$ cat src/rtl/pwm_capture.sv
// Purpose: measures period and high time of an asynchronous PWM input in clk cycles.
// Latency: valid pulses SYNC_STAGES cycles after pwm_in is first sampled high at a rising edge.
// Backpressure: none; valid is a single-cycle strobe and results hold until the next update.
module pwm_capture #(
    parameter int CNT_W       = 8,
    parameter int SYNC_STAGES = 2
) (
    input  logic             clk,
    input  logic             rst,
    input  logic             en,
    input  logic             pwm_in,
    output logic [CNT_W-1:0] period_cnt,
    output logic [CNT_W-1:0] high_cnt,
    output logic             valid,
    output logic             overflow,
    output logic             level
);

    localparam logic [CNT_W-1:0] MAXV = '1;
    localparam logic [CNT_W-1:0] ONE  = {{(CNT_W-1){1'b0}}, 1'b1};

    typedef enum logic [1:0] {
        IDLE    = 2'd0,
        MEASURE = 2'd1,
        TIMEOUT = 2'd2
    } state_t;

    state_t             state_q, state_d;
    logic [SYNC_STAGES-1:0] sync_q;
    logic               prev_q;
    logic               s_last;
    logic               rise;
    logic [CNT_W-1:0]   pc_q, pc_d;
    logic [CNT_W-1:0]   hc_q, hc_d;
    logic [CNT_W-1:0]   period_d, high_d;
    logic               valid_d, overflow_d;

    assign s_last = sync_q[SYNC_STAGES-1];
    assign rise   = s_last & ~prev_q;
    assign level  = s_last;

    // Synchronizer chain and edge-detect history; runs regardless of en.
    always_ff @(posedge clk or posedge rst) begin
        if (rst) begin
            sync_q <= '0;
            prev_q <= 1'b0;
        end else begin
            sync_q <= {sync_q[SYNC_STAGES-2:0], pwm_in};
            prev_q <= s_last;
        end
    end

    // State, counters and published results.
    always_ff @(posedge clk or posedge rst) begin
        if (rst) begin
            state_q    <= IDLE;
            pc_q       <= '0;
            hc_q       <= '0;
            period_cnt <= '0;
            high_cnt   <= '0;
            valid      <= 1'b0;
            overflow   <= 1'b0;
        end else begin
            state_q    <= state_d;
            pc_q       <= pc_d;
            hc_q       <= hc_d;
            period_cnt <= period_d;
            high_cnt   <= high_d;
            valid      <= valid_d;
            overflow   <= overflow_d;
        end
    end

    // Next-state logic: a rise closes the current window and opens a new one;
    // a window reaching MAXV without a rise parks in TIMEOUT with overflow set.
    always_comb begin
        state_d    = state_q;
        pc_d       = pc_q;
        hc_d       = hc_q;
        period_d   = period_cnt;
        high_d     = high_cnt;
        valid_d    = 1'b0;
        overflow_d = overflow;

        if (!en) begin
            // Disabled: drop any partial window; published results are kept.
            state_d = IDLE;
            pc_d    = '0;
            hc_d    = '0;
        end else begin
            case (state_q)
                IDLE: begin
                    if (rise) begin
                        pc_d    = ONE;
                        hc_d    = ONE;
                        state_d = MEASURE;
                    end
                end
                MEASURE: begin
                    if (rise) begin
                        // Rise takes priority over the MAXV check, so MAXV is reportable.
                        period_d   = pc_q;
                        high_d     = hc_q;
                        valid_d    = 1'b1;
                        overflow_d = 1'b0;
                        pc_d       = ONE;
                        hc_d       = ONE;
                    end else if (pc_q == MAXV) begin
                        overflow_d = 1'b1;
                        state_d    = TIMEOUT;
                    end else begin
                        pc_d = pc_q + ONE;
                        hc_d = hc_q + {{(CNT_W-1){1'b0}}, s_last};
                    end
                end
                TIMEOUT: begin
                    // Counters frozen; the next rise only re-arms, overflow clears at the next valid.
                    if (rise) begin
                        pc_d    = ONE;
                        hc_d    = ONE;
                        state_d = MEASURE;
                    end
                end
                default: begin
                    state_d = IDLE;
                end
            endcase
        end
    end

endmodule

$ cat config.mk
export PLATFORM = asap7
export DESIGN_NAME = pwm_capture
export DESIGN_NICKNAME = d
export VERILOG_FILES = /design/src/rtl/pwm_capture.sv
export SDC_FILE = /design/constraint.sdc
export NUM_CORES = 1
export LEC_CHECK = 0
export BUFFER_PORTS_ARGS = -buffer_cell BUFx2_ASAP7_75t_R
export CORE_AREA = 2.5 2.5 16.2 9.6
export CORNER = WC
export DETAILED_ROUTE_END_ITERATION = 6
export DIE_AREA = 0 0 18.7 12.1
export PLACE_DENSITY = 0.56
export RECOVER_POWER = 100
export SYNTH_ARGS = -nofsm -noshare
export SYNTH_HDL_FRONTEND = slang
export SYNTH_SLANG_ARGS = --single-unit
$ cat constraint.sdc
# times in ps, capacitances in fF
create_clock -name clk -period 550 [get_ports clk]
set_input_delay 82.5 -clock clk [delete_from_list [all_inputs] [get_ports clk]]
set_output_delay 82.5 -clock clk [all_outputs]
set_load 5 [all_outputs]
==> summary.txt, run 1 <==
CTS
  – Clock root buffer: BUFx4
  – Maximum clock insertion buffer count: 2
  – Total CTS buffers: 5
  – Total clock sinks: 39
  – H-tree depth: 2
  – Post-CTS Resized: 0
  – Clk Latency, worst-skew pair: 82 ps
  – Setup bufs post-CTS: 0
  – CTS tree: built
  – Clock Pin Slew Worst Setup and Hold Paths: 37 ps

Floorplan
  – Die footprint: 226 sq um
  – Die Ht: 12.1 um
  – Initial Util: 32.0%
  – CORE AREA: 92.2 sq um
  – # IOs: 23
  – Num rows: 25
  – Die width: 18.7 um

Timing
  – Final setup vio count: 0
  – Worst-Margin Slew: 521 ps
  – Hold_ws: 23.9 ps
  – Slew HR: -62.8%
  – Period minus WS final: 458 ps
  – Crit share post-route: 83.3%
  – Setup TNS: 0 ps
  – Pins Over Slew Limit: 40
  – Max Freq: 2180 MHz
  – Unrepaired setup endpoints after global routing: no
  – Final Skew: 5.44 ps
  – Final hold viol count: 0

Setup path
  – Max FO, Critical Path: 13
  – Crit path kind: reg -> reg
  – CP max stage cell: DFFASRHQNx1
  – Worst EP arrival: 514 ps
  – Crit path largest cell delay: 126 ps
  – Worst path cell trace: OR4x1 > NOR2x1 > NOR2x1 > OAI21x1 > AO21x1
  – Buf/Inv on CP: 0
  – Delay-heaviest family, CP: simple AND/OR/NAND/NOR gates
  – CP Capture Type: register
  – Critical Path Most Common Cell: NOR2x1
  – Critical Path RT: 606 ps
  – Critical Path Start Type: register

Placed design
  – Port Buffers: 22
  – Gpl congestion: 0.526
  – Hpwl dp: 427 um
  – Dpl cells: 311

Routing
  – Detail Route M3 WL: 277 um
  – M4 WL: 42 um
  – DRT iter0 DRCs: 55
  – Via Count: 2023
  – Average vias per placed instance: 6.32
  – Post-route antenna net violation count: 0
  – DRC viols: 0
  – Post-route M2 wirelength: 260 um
  – Routed len/inst: 1.85 um
  – First-pass DRT Iterations: 4
  – Post-Route WL: 593 um

Cells and area
  – Final std cells w/o fill: 320
  – ANT cells: 0
  – Layout cell share with drive strength beyond 1: 26.3%
  – Layout area overhead: 15.9%
  – Final nets: 273

Power and ir drop
  – Leakage: 0.304 uW
  – Power Density: 4370 nW/um^2
  – Total power: 149 uW
  – Max VDD drop: 0.979 mV

GRT
  – GRT Util Overall: 3.17%
  – Total gr overflow: 0
  – Vias in the first global route: 1845
  – Pin count of the biggest net entering global routing: 40
  – First-pass GRT wire length: 947 um

Outcome
  – Violated checks: slew limit
  – Status: finished with violations

Synthesis
  – Syn Std Cell Area: 29.5 sq um
  – Async SR Flop Fraction: 100%
  – Post-Synthesis Cells: 208
  – Sequential-to-total area share from yosys stat: 50.2%
  – Syn Area/Cell: 0.142 sq um
  – YS warnings: 1
  – Post-synthesis register bit count: 39
  – Unique masters post-synth: 30
  – Primary FF master, synth: DFFASRHQNx1

Min path
  – Hold WC Path Type: in -> reg

Flow run
  – Max-Cap Viols: 0
## power breakdown
part           total (uW)  internal (uW)  switching (uW)
Combinational        50.5           20.3            29.9
Sequential           60.6           57.4            3.14
Clock                38.2           14.8            23.4
Total                 149           92.6            56.5
## what timing repair did
action	CTS	global route
hold buffers	1	0
hold endpoints to repair	1	0
setup endpoints to repair	0	0
## cell families after synthesis
group	count (synthesis)	share of synthesized area, %
AOI/OAI and AO/OA	71	24.7
buffers and inverters	49	9.30
DFF	39	50.2
and+or+nand+nor	48	15.6
other	1	0.148
## state kept, by name, summed over array words and instances (netlist names)
| name | cells |
|---|---|
| hc_q | 8 |
| high_cnt | 8 |
| sync_q | 2 |
| pc_q | 8 |
| period_cnt | 8 |
| valid | 1 |
| overflow | 1 |
| prev_q | 1 |
| state_q | 2 |
## routing by layer
metal | global-route usage [%] | share of wire [%]
M7 | 0 | 0
M6 | 0 | 0
M5 | 0.782 | 2.0
M4 | 0.954 | 7.1
M3 | 5.98 | 47
M2 | 7.62 | 44
## metrics by stage
step	util (%)	instance area, sq um	worst slack (ps)
global route	37.0	34.2	76.4
floorplan	-	31.1	148
CTS	37.2	34.3	121
global placement	36.3	33.5	119
finish	37.0	34.2	91.9
detailed placement	36.3	33.5	111
## cell type report
type / instances / area, sq um
multi-input cells: 119 / 11.8
well taps: 50 / 1.46
tie cells: 39 / 1.71
clock buffers: 5 / 0.510
flip-flops and latches: 39 / 14.8
repair buffers: 27 / 1.97
clock inverters: 3 / 0.233
inverters: 38 / 1.68
fillers: 475 / 58.1
## worst reg2reg max path, delay by kind of cell (launching register included)
kind             cells  stage delay, ps
AND/OR/NAND/NOR      3             248
flip-flops           1             126
AO/OA/AOI/OAI        2              61
## cell usage in the layout, fill, tap and decap left out, types with 4 or more instances in the layout
cell type     n
AND2x2        5
OA21x2       22
BUFx2        27
AOI21x1       5
OR3x1         9
INVx1        37
NAND2x1      10
OAI21x1       9
NOR2x1        4
BUFx4         5
TIEHIx1      39
AO21x1       27
OR4x1         8
DFFASRHQNx1  39
## worst paths after layout
check / startpoint / end / slack [ps] / cells past startpoint
worst min-delay path: pwm_in / sync_q[0]$_DFF_PP0_ / 24 / 2
worst max-delay path: pc_q[0]$_DFFE_PP0P_ / hc_q[6]$_DFFE_PP0P_ / 92 / 5
min in group asynchronous: rst / high_cnt[7]$_DFFE_PP0P_ / 138 / 2
max in group asynchronous: rst / prev_q$_DFF_PP0_ / 317 / 2
worst min register to register: sync_q[0]$_DFF_PP0_ / sync_q[1]$_DFF_PP0_ / 67 / 1
worst max register to register: pc_q[0]$_DFFE_PP0P_ / hc_q[6]$_DFFE_PP0P_ / 92 / 5
## synthesized netlist by cell type, types with 5 or more instances
| library cell | n | area [sq um] |
|---|---|---|
| DFFASRHQNx1 | 39 | 14.8 |
| INVx1 | 35 | 1.53 |
| AO21x1 | 27 | 2.36 |
| OA21x2 | 22 | 2.25 |
| NAND2x1 | 10 | 0.875 |
| OAI21x1 | 9 | 1.05 |
| OR3x1 | 9 | 0.787 |
| OR4x1 | 7 | 0.714 |
| AND2x2 | 5 | 0.437 |
| AOI21x1 | 5 | 0.583 |
| BUFx2 | 5 | 0.365 |
Power figures use the tool's default switching activity.
==> inputs of run 2 (changes only) <==
- clock period: 550 -> 480 ps (I/O delays scaled with it)
==> run 2 against run 1 <==
The run still ends with slew limit unresolved. Die area did not move. Register-to-register slack got worse by 42 ps. Routed wire length rose by 0.34%. Non-clock buffer count rose by 1. Clock skew fell by 0.39 ps. Clock-buffer cell count rose by 3. Largest power group unchanged.
==> summary.txt, run 2 (synthesis results as in run 1) <==
Outcome
  – Status: finished with violations
  – Violated checks: slew limit

CTS
  – CTS tree: built
  – Post-CTS Resized: 0
  – H-tree depth: 2
  – Clock Pin Slew Worst Setup and Hold Paths: 35 ps
  – Total clock sinks: 39
  – Clk Latency, worst-skew pair: 80 ps
  – Maximum clock insertion buffer count: 2
  – Clock root buffer: BUFx4
  – Total CTS buffers: 5

Placed design
  – Hpwl dp: 436 um
  – Port Buffers: 22
  – Gpl congestion: 0.533

Cells and area
  – Layout Utilization: 37.3%
  – Final nets: 274
  – Layout area overhead: 16.8%
  – Most frequent cells in the layout: DFFASRHQNx1 (39), TIEHIx1 (39), INVx1 (37)
  – Layout cell share with drive strength beyond 1: 26.9%
  – ANT cells: 0

GRT
  – Vias in the first global route: 1826
  – M3 track demand over resource: 6.05%
  – Grt M2 use: 7.75%
  – GRT Util Overall: 3.24%
  – Total gr overflow: 0
  – Pin count of the biggest net entering global routing: 40
  – GR Util M4: 1.02%
  – First-pass GRT wire length: 958 um
  – GRT busiest layer: M2

Setup path
  – Critical Path Start Type: register
  – Buf/Inv on CP: 1
  – Critical Path RT: 537 ps
  – Crit path largest cell delay: 116 ps
  – Worst EP arrival: 487 ps
  – Max FO, Critical Path: 14
  – Crit path kind: reg -> reg
  – CP max stage cell: DFFASRHQNx1
  – CP Capture Type: register
  – Delay-heaviest family, CP: simple AND/OR/NAND/NOR gates
  – Worst path cell trace: INVx1 > NAND2x1 > NAND2x1 > OA21x2 > OA21x2

Floorplan
  – Die footprint: 226 sq um
  – Die Ht: 12.1 um
  – # IOs: 23
  – CORE AREA: 92.2 sq um
  – Initial Util: 32.0%
  – Die width: 18.7 um
  – Num rows: 25

Power and ir drop
  – Combinational Power Share: 33.2%
  – Clock power frac: 27.6%
  – Max VDD drop: 1.10 mV
  – Power Density: 5130 nW/um^2
  – Cell Int Power: 114 uW
  – Net Sw Frac: 35.3%
  – Switching Power: 62.3 uW
  – Seq pwr share: 39.2%
  – Leakage: 0.309 uW

Routing
  – DRT iter0 DRCs: 64
  – Routed len/inst: 1.85 um
  – Post-route antenna net violation count: 0
  – First-pass DRT Iterations: 3
  – Average vias per placed instance: 6.35
  – Post-Route WL: 595 um
  – DRC viols: 0
  – Via Count: 2038

Timing
  – Final hold viol count: 0
  – Worst-Margin Slew: 526 ps
  – Unrepaired setup endpoints after global routing: no
  – Final setup vio count: 0
  – Period minus WS final: 430 ps
  – Pins Over Slew Limit: 40
  – Setup TNS: 0 ps
  – Crit share post-route: 89.5%
  – Final Skew: 5.05 ps
  – Slew HR: -64.4%
  – Max Freq: 2330 MHz

Min path
  – Hold WC Path Type: in -> reg

Flow run
  – Max-Cap Viols: 0
run 2: layout make-up:
type                            count  area [sq um]
Sequential cell                    39          14.8
Clock buffer                        8         0.860
Inverter                           38          1.68
Multi-Input combinational cell    119          11.9
Timing Repair Buffer               28          2.04
Tap cell                           50          1.46
Fill cell                         458          57.8
Tie cell                           39          1.71
run 2: through the flow:
stage	power (uW)	std cells	worst slack [ps]	cell area, sq um	hold WS, ps
2_1_floorplan	117	246	78.4	31.1	53.1
3_3_place_gp	130	312	60.6	33.5	68.1
3_5_place_dp	130	312	52.4	33.5	68.8
4_1_cts	178	321	56.3	34.5	12.9
5_1_grt	184	321	31.7	34.4	9.59
6_report	177	321	50.2	34.4	14.1
run 2: worst paths after layout:
path                       cells past startpoint  slack [ps]                        end                 from
setup / recovery                               5          50        pc_q[0]$_DFFE_PP0P_  sync_q[1]$_DFF_PP0_
hold / removal                                 2          14        sync_q[0]$_DFF_PP0_               pwm_in
setup reg to reg                               5          50        pc_q[0]$_DFFE_PP0P_  sync_q[1]$_DFF_PP0_
hold reg to reg                                1          68        sync_q[1]$_DFF_PP0_  sync_q[0]$_DFF_PP0_
max in group asynchronous                      2         254     state_q[0]$_DFFE_PP0P_                  rst
min in group asynchronous                      2         129  period_cnt[6]$_DFFE_PP0P_                  rst
run 2: repair_timing:
action,CTS,global route
setup endpoints to repair,0,0
setup buffers,0,0
hold buffers,1,0
endpoints found under the hold margin,1,0
run 2: worst reg2reg max path: stages (launching register included):
cell         delay, ps
DFFASRHQNx1        116
INVx1               47
NAND2x1             33
NAND2x1             94
OA21x2              79
OA21x2              37
run 2: routing by layer:
layer | wire length, um | share of wire, %
M2 | 257 | 43
M3 | 283 | 48
M4 | 40 | 6.7
M5 | 14 | 2.4
M6 | 0 | 0
M7 | 0 | 0
run 2: power by group through the flow:
stage	clock [uW]	combinational, uW	sequential, uW
after floorplan	0	46.4	70.6
after global placement	0	59.1	70.6
after detailed placement	0	59.3	70.7
after CTS	49.7	59.5	69.2
after global routing	52.3	62.0	69.5
final	48.8	58.6	69.2
==> inputs of run 3 (changes only) <==
- BUFFER_PORTS_ARGS: -buffer_cell BUFx2_ASAP7_75t_R -> -buffer_cell BUFx4_ASAP7_75t_R
- clock period: 480 -> 550 ps (I/O delays scaled with it)
==> run 3 against run 2 <==
The flow still finishes with violations (slew limit). Final cell count decreased by 0.31%. Routed wire length increased by 0.84%. Critical path depth unchanged. Non-clock buffer count decreased by 1. Clock-buffer cell count unchanged. Hold slack got worse by 3.4 ps. Largest cell class unchanged.
==> summary.txt, run 3 (synthesis results as in run 1) <==
Setup path
  – Worst EP arrival: 510 ps
  – Critical Path RT: 604 ps
  – Crit path kind: reg -> reg
  – Reg2reg path depth: 5
  – Critical Path Start Type: register
  – Max FO, Critical Path: 13
  – CP Capture Type: register

Outcome
  – Violated checks: slew limit
  – Status: finished with violations

Routing
  – Post-route antenna net violation count: 0
  – Via Count: 2087
  – Post-route M2 wirelength: 251 um
  – DRT iter0 DRCs: 56
  – M4 WL: 51 um
  – First-pass DRT Iterations: 3
  – Routed len/inst: 1.88 um
  – Detail Route M3 WL: 281 um
  – Post-Route WL: 600 um
  – DRC viols: 0
  – Average vias per placed instance: 6.52

Min path
  – Number of stages on the worst hold path: 1
  – Hold WC Path Type: in -> reg

Cells and area
  – FF/Latch Area: 14.8 sq um
  – Layout Utilization: 37.9%
  – Final std cells w/o fill: 320
  – Final nets: 273
  – Layout fillers: 463
  – Layout cell share with drive strength beyond 1: 26.3%
  – Area occupied by multi-input gates: 11.8 sq um
  – ANT cells: 0
  – Layout area overhead: 18.8%
  – Most frequent cells in the layout: DFFASRHQNx1 (39), TIEHIx1 (39), INVx1 (37)

Floorplan
  – Die footprint: 226 sq um
  – Initial Util: 32.0%
  – Die Ht: 12.1 um
  – # IOs: 23
  – Num rows: 25
  – Die width: 18.7 um
  – CORE AREA: 92.2 sq um

Placed design
  – Hpwl dp: 439 um
  – Dpl ws: 105 ps
  – Gpl congestion: 0.525
  – Port Buffers: 22
  – Dpl cells: 312

Timing
  – Unrepaired setup endpoints after global routing: no
  – Crit share post-route: 82.8%
  – Period minus WS final: 456 ps
  – Slew HR: -39.2%
  – Setup TNS: 0 ps
  – Pins Over Slew Limit: 34
  – Fin worst setup slack: 94.4 ps
  – Final setup vio count: 0
  – Worst-Margin Slew: 445 ps
  – Final hold viol count: 0
  – Final Skew: 4.63 ps
  – Max Freq: 2200 MHz

Flow run
  – Max-Cap Viols: 0

Power and ir drop
  – Power Density: 4600 nW/um^2
  – Leakage: 0.328 uW
  – Max VDD drop: 1.03 mV

CTS
  – Clk Latency, worst-skew pair: 80 ps
  – Total clock sinks: 39
  – CTS tree: built
  – Hold buffer count at CTS: 0
  – Maximum clock insertion buffer count: 2
  – Clock Pin Slew Worst Setup and Hold Paths: 34 ps
  – H-tree depth: 2
  – Post-CTS Resized: 0
  – Total CTS buffers: 5
  – Setup bufs post-CTS: 0
  – Clock root buffer: BUFx4

GRT
  – Total gr overflow: 0
  – First-pass GRT wire length: 951 um
  – Pin count of the biggest net entering global routing: 34
  – GRT Util Overall: 3.26%
  – Vias in the first global route: 1834
[run 3: changes by cell type in the layout (fill, tap and decap cells not counted), sizes merged]
cell	before	now
BUF	36	35
[run 3: power by group]
group | internal, uW | switching [uW] | leakage [uW] | total (uW)
Combinational | 24.8 | 30.0 | 0.229 | 55.0
Clock | 23.7 | 21.3 | 0.0158 | 45.1
Sequential | 57.4 | 3.24 | 0.0832 | 60.8
Total | 106 | 54.5 | 0.328 | 161
[run 3: worst max-delay path: stages, from the launching register on]
cell	delay [ps]
DFFASRHQNx1	124
OR4x1	93
NOR2x1	89
NOR2x1	62
OAI21x1	25
AO21x1	35
[run 3: final timing paths]
path                                           from                       to  slack, ps
worst max-delay path            pc_q[0]$_DFFE_PP0P_      hc_q[6]$_DFFE_PP0P_         94
worst min-delay path                         pwm_in      sync_q[0]$_DFF_PP0_         11
worst max register to register  pc_q[0]$_DFFE_PP0P_      hc_q[6]$_DFFE_PP0P_         94
worst min register to register  sync_q[0]$_DFF_PP0_      sync_q[1]$_DFF_PP0_         68
max in group asynchronous                       rst  high_cnt[2]$_DFFE_PP0P_        230
min in group asynchronous                       rst  high_cnt[6]$_DFFE_PP0P_        134
[run 3: per-layer routing]
layer / track usage (%) / share of wire, %
M6: 0 / 0
M3: 6.12 / 47
M2: 7.64 / 42
M7: 0 / 0
M5: 0.959 / 2.5
M4: 1.13 / 8.5
[run 3: layout make-up]
cell class | instances | share of cell area [%]
inverters | 38 | 4.79
multi-input cells | 119 | 33.8
repair buffers | 27 | 7.46
well taps | 50 | 4.17
flip-flops and latches | 39 | 42.2
tie cells | 39 | 4.88
clock buffers | 8 | 2.67
[run 3: per-stage QoR]
stage          area, sq um  hold slack (ps)  power, uW
2_1_floorplan         31.1             63.6        102
3_3_place_gp          34.2             67.9        118
3_5_place_dp          34.2             68.4        118
4_1_cts               35.1             9.34        162
5_1_grt               35.0             6.30        167
6_report              35.0             10.7        161
